==> src/rtl/uart_pkg.sv <==
// rtl/uart_pkg.sv - shared UART state encoding and frame constants
package uart_pkg;

  localparam int UART_DATA_BITS            = 8;
  localparam int UART_DEFAULT_CLKS_PER_BIT = 87;

  typedef enum logic [2:0] {
    IDLE,
    START,
    DATA,
    PARITY,
    STOP,
    CLEANUP
  } rx_state_t;

endpackage

==> src/rtl/uart_rx_fsm.sv <==
// rtl/uart_rx_fsm.sv - UART receive control FSM driving the uart_rx datapath
// UART_RX_PARITY_EN inserts the PARITY state between DATA and STOP.
module uart_rx_fsm
  import uart_pkg::*;
(
  input  logic clk,
  input  logic rst_n,
  input  logic rxs,
  input  logic rxs_d,
  input  logic half_bit,
  input  logic full_bit,
  input  logic last_bit,
  input  logic par_fail,
  output logic cnt_clr,
  output logic bit_clr,
  output logic bit_inc,
  output logic shift_en,
`ifdef UART_RX_PARITY_EN
  output logic par_en,
`endif
  output logic load_byte,
  output logic rx_active,
  output logic rx_dv,
  output logic framing_err,
  output logic parity_err
);

  rx_state_t state;

  // Counter restarts on every state change and after every in-state sample.
  assign cnt_clr   = (state == IDLE) || (state == CLEANUP) ||
                     ((state == START) && half_bit) ||
                     ((state inside {DATA, PARITY, STOP}) && full_bit);
  assign bit_clr   = (state == START) && half_bit && !rxs;
  assign shift_en  = (state == DATA) && full_bit;
  assign bit_inc   = shift_en && !last_bit;
`ifdef UART_RX_PARITY_EN
  assign par_en    = (state == PARITY) && full_bit;
`endif
  assign load_byte = (state == STOP) && full_bit && rxs && !par_fail;

  always_ff @(posedge clk or negedge rst_n) begin
    if (!rst_n) begin
      state       <= IDLE;
      rx_active   <= 1'b0;
      rx_dv       <= 1'b0;
      framing_err <= 1'b0;
      parity_err  <= 1'b0;
    end else begin
      rx_dv       <= 1'b0;
      framing_err <= 1'b0;
      parity_err  <= 1'b0;
      case (state)
        IDLE: begin
          rx_active <= 1'b0;
          if (rxs_d && !rxs) state <= START;
        end
        START: begin
          if (half_bit) begin
            if (!rxs) begin
              rx_active <= 1'b1;
              state     <= DATA;
            end else begin
              state <= IDLE;
            end
          end
        end
`ifdef UART_RX_PARITY_EN
        DATA:   if (full_bit && last_bit) state <= PARITY;
        PARITY: if (full_bit) state <= STOP;
`else
        DATA:   if (full_bit && last_bit) state <= STOP;
`endif
        STOP: begin
          if (full_bit) begin
            rx_dv       <= rxs && !par_fail;
            framing_err <= !rxs;
            parity_err  <= par_fail;
            state       <= CLEANUP;
          end
        end
        CLEANUP: begin
          rx_active <= 1'b0;
          state     <= IDLE;
        end
        default: state <= IDLE;
      endcase
    end
  end

endmodule

==> src/rtl/uart_rx.sv <==
// rtl/uart_rx.sv - UART receiver top: synchronizer, bit counter, shift register, outputs
// UART_RX_PARITY_EN selects 8E1 framing; default build is 8N1 with parity_err tied low.
module uart_rx
  import uart_pkg::*;
#(
  parameter int CLKS_PER_BIT = UART_DEFAULT_CLKS_PER_BIT
) (
  input  logic       clk,
  input  logic       rst_n,
  input  logic       rx_serial,
  output logic       rx_dv,
  output logic [7:0] rx_byte,
  output logic       rx_active,
  output logic       framing_err,
  output logic       parity_err
);

  localparam int CW = $clog2(CLKS_PER_BIT);
  localparam int H  = (CLKS_PER_BIT - 1) / 2;

  logic                      rx_meta, rxs, rxs_d;
  logic [CW-1:0]             clk_cnt;
  logic [2:0]                bit_idx;
  logic [UART_DATA_BITS-1:0] shreg;
  logic half_bit, full_bit, last_bit, par_fail;
  logic cnt_clr, bit_clr, bit_inc, shift_en, load_byte;

  // Synchronizer flops reset high so releasing reset never looks like a start edge.
  always_ff @(posedge clk or negedge rst_n) begin
    if (!rst_n) begin
      rx_meta <= 1'b1;
      rxs     <= 1'b1;
      rxs_d   <= 1'b1;
    end else begin
      rx_meta <= rx_serial;
      rxs     <= rx_meta;
      rxs_d   <= rxs;
    end
  end

  assign half_bit = (clk_cnt == CW'(H));
  assign full_bit = (clk_cnt == CW'(CLKS_PER_BIT - 1));
  assign last_bit = (bit_idx == 3'(UART_DATA_BITS - 1));

  always_ff @(posedge clk or negedge rst_n) begin
    if (!rst_n) begin
      clk_cnt <= '0;
      bit_idx <= '0;
      shreg   <= '0;
      rx_byte <= '0;
    end else begin
      clk_cnt <= cnt_clr ? '0 : clk_cnt + 1'b1;
      if (bit_clr)      bit_idx <= '0;
      else if (bit_inc) bit_idx <= bit_idx + 3'd1;
      if (shift_en)  shreg[bit_idx] <= rxs;
      if (load_byte) rx_byte <= shreg;
    end
  end

`ifdef UART_RX_PARITY_EN
  logic par_en, par_q;

  // Even parity: the received parity bit must equal the XOR of the data bits.
  always_ff @(posedge clk or negedge rst_n) begin
    if (!rst_n)       par_q <= 1'b0;
    else if (bit_clr) par_q <= 1'b0;
    else if (par_en)  par_q <= rxs ^ (^shreg);
  end
  assign par_fail = par_q;
`else
  assign par_fail = 1'b0;
`endif

  uart_rx_fsm u_fsm (
    .clk         (clk),
    .rst_n       (rst_n),
    .rxs         (rxs),
    .rxs_d       (rxs_d),
    .half_bit    (half_bit),
    .full_bit    (full_bit),
    .last_bit    (last_bit),
    .par_fail    (par_fail),
    .cnt_clr     (cnt_clr),
    .bit_clr     (bit_clr),
    .bit_inc     (bit_inc),
    .shift_en    (shift_en),
`ifdef UART_RX_PARITY_EN
    .par_en      (par_en),
`endif
    .load_byte   (load_byte),
    .rx_active   (rx_active),
    .rx_dv       (rx_dv),
    .framing_err (framing_err),
    .parity_err  (parity_err)
  );

endmodule

==> config.mk <==
export PLATFORM = asap7
export DESIGN_NAME = uart_rx
export DESIGN_NICKNAME = d
export VERILOG_FILES = /design/src/rtl/uart_pkg.sv /design/src/rtl/uart_rx_fsm.sv /design/src/rtl/uart_rx.sv
export SDC_FILE = /design/constraint.sdc
export NUM_CORES = 1
export LEC_CHECK = 0
export ABC_AREA = 1
export BUFFER_PORTS_ARGS = -buffer_cell BUFx2_ASAP7_75t_R
export CAP_MARGIN = 20
export CORE_MARGIN = 0.75
export CORE_UTILIZATION = 55
export CORNER = WC
export DETAILED_ROUTE_END_ITERATION = 8
export PLACE_DENSITY_LB_ADDON = 0.3
export SYNTH_ARGS = -nofsm -noshare
export SYNTH_HDL_FRONTEND = slang
export SYNTH_SLANG_ARGS = --single-unit
==> constraint.sdc <==
# times in ps, capacitances in fF
create_clock -name clk -period 729 [get_ports clk]
set_clock_uncertainty 10 [all_clocks]
set_input_delay 72.9 -clock clk [delete_from_list [all_inputs] [get_ports clk]]
set_output_delay 72.9 -clock clk [all_outputs]
set_load 2 [all_outputs]
==> summary.md, run 1 <==
| Metric | Value |
|---|---|
| Fraction of final layout cells with drive strength greater than 1 | `0.161` |
| Non-filler cells in the finished layout | `approximately 310` |
| Io pins | `15` |
| Clock Pin Slew Worst Setup and Hold Paths | `about 56 ps` |
| Average instance area after synthesis | `about 0.14 sq um` |
| CP Data Required Time | `763 ps` |
| Clk buf depth | `2` |
| Number of clock sinks | `35` |
| Cell leakage power | `roughly 320 nW` |
| Maximum vdd drop | `~1.1 mV` |
| Design internal power | `just under 0.06 mW` |
| Routed M4 length | `roughly 32 um` |
| Average vias per placed instance | `~5.4` |
| Setup-violating endpoint count in the final report | `0` |
| Insertion delay of the later-clocked pin in the worst-skew pair | `about 80 ps` |
| Total instance count after detailed placement | `about 300` |
| Area added between synthesis and finish | `14.3%` |
| Gate count after technology mapping | `around 210` |
| M2 Wirelength | `151 um` |
| Crit path capture type | `register` |
| Initial cell density of the core | `0.573` |
| First drt pass iteration count | `2` |
| Row cnt | `26` |
| Status | `completed` |
| GRT Total Usage | `0.0676` |
| Total buffers and inverters traversed by the critical path | `0` |
| DIE WIDTH | `around 9 um` |
| Clock buffer count from CTS | `5` |
| H-tree lvl count | `2` |
| IO buf count | `13` |
| Commonest cells after routing, fill and taps aside | `INVx1 (42), DFFASRHQNx1 (35), TIEHIx1 (35)` |
| Buffer cell driving the clock tree root | `BUFx2` |
| Worst Setup Start Kind | `register` |
| Kind of cell with the highest combined delay on the critical path | `simple AND/OR/NAND/NOR gates` |
| Vias after detailed routing | `~1700` |
| DR iter-0 viols | `26` |
| Total net switching power | `around 0.05 mW` |
| Placeable core region | `around 51 sq um` |
| Post-layout min period | `about 500 ps` |
| Min-delay worst type | `input pin to async pin` |
| Distinct cell type count after synthesis | `24` |
| Resize count post-CTS | `0` |
| Antenna-violating nets left | `0` |
| Part of the power in the clock network | `0.242` |
| Maximum number of pins on one net before global-route repair | `22` |
| Routability congestion estimate | `around 0.56` |
| Post-synth design cell area | `between 20 and 30 sq um` |
| First-pass GRT wire length | `around 660 um` |
| Number of maximum-capacitance constraint violations | `0` |
| Total count of hold-check failures in the final report | `0` |
| Synth Register Bits | `35` |
| Smallest setup slack after layout | `~230 ps` |
| Timing-limited maximum frequency | `2020 MHz` |
| Total wire length | `between 300 and 400 um` |
| TritonCTS clock tree | `done` |
| Die Y | `~9 um` |
| Most common cell after layout, fill and taps aside | `INVx1` |
| Sum of M3 wire segment lengths after detailed routing | `about 180 um` |
| Worst path cell trace | `AND2x4 > NAND2x2 > NOR2x2 > AND3x1 > NAND2x1 > OAI21x1` |
| Biggest cell delay along the critical path | `about 160 ps` |
| PD cells | `approximately 3300 nW/um^2` |
| Number of antenna repair diodes | `0` |
| Critical Path AT | `roughly 530 ps` |
| Switching power share of the total | `0.458` |
| Crit-path slowest cell | `AND3x1` |
| RSZ-0062 raised after global routing | `no` |
| Floorplan die area | `around 77 sq um` |
| Slew at the pin with the worst max-slew slack | `267 ps` |
| Category of the critical setup timing path | `register to register` |
| Period utilization | `0.679` |
| DP Wirelength | `300 um` |
| Worst-case headroom to the max-slew limit | `0.165` |
| Sequential-to-total area share from yosys stat | `0.456` |
| Post-Place Worst Slack | `roughly 240 ps` |
| Portion of total power attributed to combinational logic | `0.395` |
| Setup TNS Final | `0 ps` |
| Remaining routing DRC violations | `0` |
| Highest net fanout along the worst path | `17` |
| Synthesis Warnings | `1` |
| Sequential share of power | `0.363` |
| Vias in the first global route | `1548` |
| Total grt overflow | `0` |
| Nets | `~260` |
| Count of pins over their slew limit | `0` |
| Routed wirelength normalized by instance count | `roughly 1.2 um` |
==> metal layers <==
metal / part of all wire / track usage
M2: 0.41 / 0.159
M5: 0.019 / 0.0214
M4: 0.087 / 0.0284
M3: 0.48 / 0.124
M7: 0 / 0
M6: 0 / 0
==> flip-flops by register name, summed over array words and instances, names as in the netlist <==
register           cells
shreg                  8
u_fsm.rx_active        1
rx_byte                8
clk_cnt                7
rx_meta                1
u_fsm.framing_err      1
u_fsm.rx_dv            1
bit_idx                3
u_fsm.state            3
rxs_d                  1
rxs                    1
==> cells in the mapped netlist, drive strengths merged <==
cell        n  area share
OR3         1      0.0030
NOR2       23       0.071
BUF         7       0.028
AOI21       7       0.028
XOR2        2       0.011
NAND2      31       0.099
TIELO       1      0.0015
OAI21      34        0.14
INV        43       0.065
AOI211      1      0.0060
AND2        9       0.029
NAND3       8       0.044
XNOR2       1      0.0055
TIEHI       1      0.0015
AO21        2      0.0060
DFFASRHQN  35        0.46
AND3        3      0.0090
==> worst register-to-register path: cells and delay by family, from the launching register on <==
family,cells,stage delay (ps)
AO/OA/AOI/OAI,1,19
AND/OR/NAND/NOR,5,303
flip-flops,1,128
==> power groups by stage <==
stage	Sequential, mW	Clock [mW]	Combinational (mW)
floorplan	0.0389	0	0.0423
global placement	0.0410	0	0.0436
detailed placement	0.0411	0	0.0438
CTS	0.0402	0.0274	0.0441
global route	0.0405	0.0290	0.0464
finish	0.0401	0.0267	0.0437
==> cells by family (layout without fill, tap and decap cells) <==
logic type / count (synthesis) / after routing / share of synthesized area
AND/OR/NAND/NOR: 75 / 75 / 0.255
other: 2 / 36 / 0.00300
buffers and inverters: 50 / 68 / 0.0931
AO/OA/AOI/OAI: 44 / 44 / 0.176
flip-flops: 35 / 35 / 0.456
XOR/XNOR: 3 / 3 / 0.0165
==> repair_timing <==
action | CTS | global route
hold endpoints to repair | 15 | 0
setup buffers | 0 | 0
hold buffers | 3 | 0
==> worst paths after layout <==
check	startpoint	end	slack (ps)	cells after the start
max in group asynchronous	rst_n	rxs_d	526	3
setup / recovery	clk_cnt[5]	rx_byte[1]	234	6
setup reg to reg	clk_cnt[5]	rx_byte[1]	234	6
hold reg to reg	rx_meta	rxs	48	1
hold / removal	rst_n	bit_idx[1]	4	2
min in group clk	rx_serial	rx_meta	28	3
==> metrics by stage <==
step	util	hold slack, ps	total power, mW	instance area, sq um
after global routing	0.655	1.05	0.116	33.3
after floorplan	-	20.1	0.0812	30.6
after CTS	0.655	2.74	0.112	33.3
after detailed placement	0.636	59.6	0.0849	32.3
final	0.655	3.88	0.111	33.3
after global placement	0.636	57.5	0.0846	32.3
==> layout make-up <==
cell class	count	area (sq um)
inverter	43	1.90
tie	36	1.57
tap	52	1.52
sequential	35	13.3
timing repair buffer	17	1.24
clock buffer	6	0.569
multi-input combinational	122	13.0
fill	271	17.5
clock inverter	2	0.175
No activity file was read; power rests on OpenSTA's default activity.
==> inputs of run 2 (changes only) <==
==> constraint.sdc (replaced) <==
# times in ps, capacitances in fF
create_clock -name clk -period 470 [get_ports clk]
set_clock_uncertainty 10 [all_clocks]
set_input_delay 47 -clock clk [delete_from_list [all_inputs] [get_ports clk]]
set_output_delay 47 -clock clk [all_outputs]
set_load 2 [all_outputs]
==> run 2 against run 1 <==
Effect of this change:
- final area grew 1.8%
- clock-buffer cell count grew 1
- worst setup slack worse by 180 ps
- sequential share of layout area is 0.69 points lower
- combinational power rose by 64%
- sequential cell count unchanged
- core utilization is 1.1 points higher
- non-clock buffer count grew 7
- sequential power increased by 51%
- clock power grew 63%
- global-route usage up 0.29 points
- final cell count up 2.2%
==> summary.md, run 2 (same netlist as run 1, synthesis figures left out) <==
| Metric | Value |
|---|---|
| Routed wirelength normalized by instance count | `1.21 um (+2.9%)` |
| Io pins | `15 (unchanged)` |
| Highest net fanout along the worst path | `17 (unchanged)` |
| Crit path capture type | `register` |
| First drt pass iteration count | `3 (+1)` |
| Setup-violating endpoint count in the final report | `0 (unchanged)` |
| Nets | `270 (+2.7%)` |
| Worst flop-to-flop path startpoint | `clk_cnt[2]` |
| Remaining routing DRC violations | `0 (unchanged)` |
| First-pass GRT wire length | `690 um (+4.2%)` |
| Clock Pin Slew Worst Setup and Hold Paths | `52 ps (-4 ps)` |
| Buffer cell driving the clock tree root | `BUFx2` |
| DIE WIDTH | `8.78 um (unchanged)` |
| Insertion delay of the later-clocked pin in the worst-skew pair | `77 ps (-3 ps)` |
| TritonCTS clock tree | `done` |
| Placeable core region | `50.8 sq um (unchanged)` |
| Routability congestion estimate | `0.529 (-4.7%)` |
| Vias after detailed routing | `1721 (+1.1%)` |
| Switching power share of the total | `0.448 (-0.00953)` |
| Critical Path AT | `454 ps (-75 ps)` |
| Commonest cells after routing, fill and taps aside | `INVx1 (42), DFFASRHQNx1 (35), TIEHIx1 (35)` |
| Sequential share of power | `0.344 (-0.019)` |
| Period utilization | `0.886 (+0.207)` |
| Worst path cell trace | `INVx1 > NAND3x1 > NOR2x2 > AND3x1 > BUFx3 > NAND2x1 > OAI21x1` |
| Clock buffer count from CTS | `5 (unchanged)` |
| Initial cell density of the core | `0.573 (unchanged)` |
| Setup TNS Final | `0 ps (unchanged)` |
| Fraction of the core area covered by cells at the end of the flow | `0.667 (+0.0115)` |
| Maximum number of pins on one net before global-route repair | `28 (+27%)` |
| Area added between synthesis and finish | `16.3%` |
| Post-layout min period | `416 ps (-78.4 ps)` |
| Fraction of final layout cells with drive strength greater than 1 | `0.183 (+0.0219)` |
| Most common cell after layout, fill and taps aside | `INVx1` |
| Number of maximum-capacitance constraint violations | `0 (unchanged)` |
| Worst Setup Start Kind | `register` |
| Number of antenna repair diodes | `0 (unchanged)` |
| Worst-case headroom to the max-slew limit | `0.412 (+0.247)` |
| Vias in the first global route | `1647 (+6.4%)` |
| Startpoint of the worst setup timing path | `clk_cnt[2]` |
| Average vias per placed instance | `5.38 (-1.2%)` |
| Slew at the pin with the worst max-slew slack | `188 ps (-79.1 ps)` |
| Clk buf depth | `2 (unchanged)` |
| Largest registers | `rx_byte x8, shreg x8, clk_cnt x7` |
| Crit-path slowest cell | `DFFASRHQNx1` |
| Post-Place Worst Slack | `57.5 ps (-185 ps)` |
| Total net switching power | `0.0787 mW (+55%)` |
| DP Wirelength | `308 um (+2.8%)` |
| Design internal power | `0.0966 mW (+62%)` |
| Cell leakage power | `331 nW (+3.7%)` |
| Total design power | `0.176 mW (+59%)` |
| GRT Total Usage | `0.0705 (+0.00289)` |
| Die Y | `8.78 um (unchanged)` |
| RSZ-0062 raised after global routing | `no` |
| Floorplan die area | `77.0 sq um (unchanged)` |
| Portion of total power attributed to combinational logic | `0.408 (+0.013)` |
| Hold slack | `2.40 ps (-1.49 ps)` |
| Antenna-violating nets left | `0 (unchanged)` |
| Number of clock sinks | `35 (unchanged)` |
| Total grt overflow | `0 (unchanged)` |
| Count of pins over their slew limit | `0 (unchanged)` |
| CP Data Required Time | `507 ps (-256 ps)` |
| Category of the critical setup timing path | `register to register` |
| Min-delay worst type | `input pin to async pin` |
| Total count of hold-check failures in the final report | `0 (unchanged)` |
| Smallest setup slack after layout | `53.6 ps (-181 ps)` |
| Biggest cell delay along the critical path | `117 ps (-39 ps)` |
| Sum of M3 wire segment lengths after detailed routing | `188 um (+6.2%)` |
| H-tree lvl count | `2 (unchanged)` |
| Row cnt | `26 (unchanged)` |
| Routed M4 length | `24 um (-25%)` |
| PD cells | `5190 nW/um^2 (+56%)` |
| Status | `completed` |
| M2 Wirelength | `165 um (+9.3%)` |
| Maximum vdd drop | `2.32 mV (+110%)` |
| Timing-limited maximum frequency | `2400 MHz (+19%)` |
| Number of cells on the worst reg-to-reg path | `7 (+1)` |
| Total wire length | `387 um (+5.2%)` |
| Part of the power in the clock network | `0.248 (+0.006)` |
| IO buf count | `13 (unchanged)` |
| DR iter-0 viols | `28 (+7.7%)` |
[run 2: cell count changes in the layout (fill, tap and decap cells not counted), sizes merged]
cell	before	now
INV	45	44
BUF	23	31
[run 2: repair_timing]
item,in CTS,in global routing
hold endpoints to repair,24,1
hold buffers,3,1
endpoints found under the setup margin,0,0
setup buffers,0,0
resized for setup,0,0
[run 2: metrics by stage]
step | area (sq um) | std cells
4_1_cts | 33.8 | 319
3_3_place_gp | 32.8 | 308
2_1_floorplan | 30.6 | 243
3_5_place_dp | 32.8 | 308
6_report | 33.9 | 320
5_1_grt | 33.9 | 320
[run 2: power groups by stage]
stage | Sequential [mW] | Combinational, mW | Clock, mW
2_1_floorplan | 0.0603 | 0.0654 | 0
3_3_place_gp | 0.0617 | 0.0704 | 0
3_5_place_dp | 0.0619 | 0.0712 | 0
4_1_cts | 0.0605 | 0.0718 | 0.0444
5_1_grt | 0.0610 | 0.0764 | 0.0469
6_report | 0.0605 | 0.0716 | 0.0435
[run 2: cell type report]
cell class,count,area (sq um)
Sequential cell,35,13.3
Fill cell,295,16.9
Multi-Input combinational cell,122,13.0
Timing Repair Buffer,24,1.76
Tap cell,52,1.52
Tie cell,36,1.57
Clock inverter,1,0.0875
Inverter,43,1.90
Clock buffer,7,0.714
[run 2: critical path, delay by kind of cell, from the launching register on]
family | cells | cell delay [ps]
flops | 1 | 117
compound gates | 1 | 15
buf+inv | 2 | 95
simple gates | 4 | 146
[run 2: path summary, 6_finish.rpt]
check	to	slack (ps)
setup / recovery	rx_byte[1]	54
hold / removal	shreg[5]	2
setup reg to reg	rx_byte[1]	54
hold reg to reg	rxs	59
max in group asynchronous	clk_cnt[6]	309
min in group clk	rx_meta	30
[run 2: routing by layer]
layer,vias to the layer above,GRT usage,share of wire
M7,-,0,0
M6,0,0,0
M5,0,0.0214,0.021
M4,8,0.0263,0.062
M3,44,0.136,0.49
M2,958,0.163,0.43
M1,711,-,-
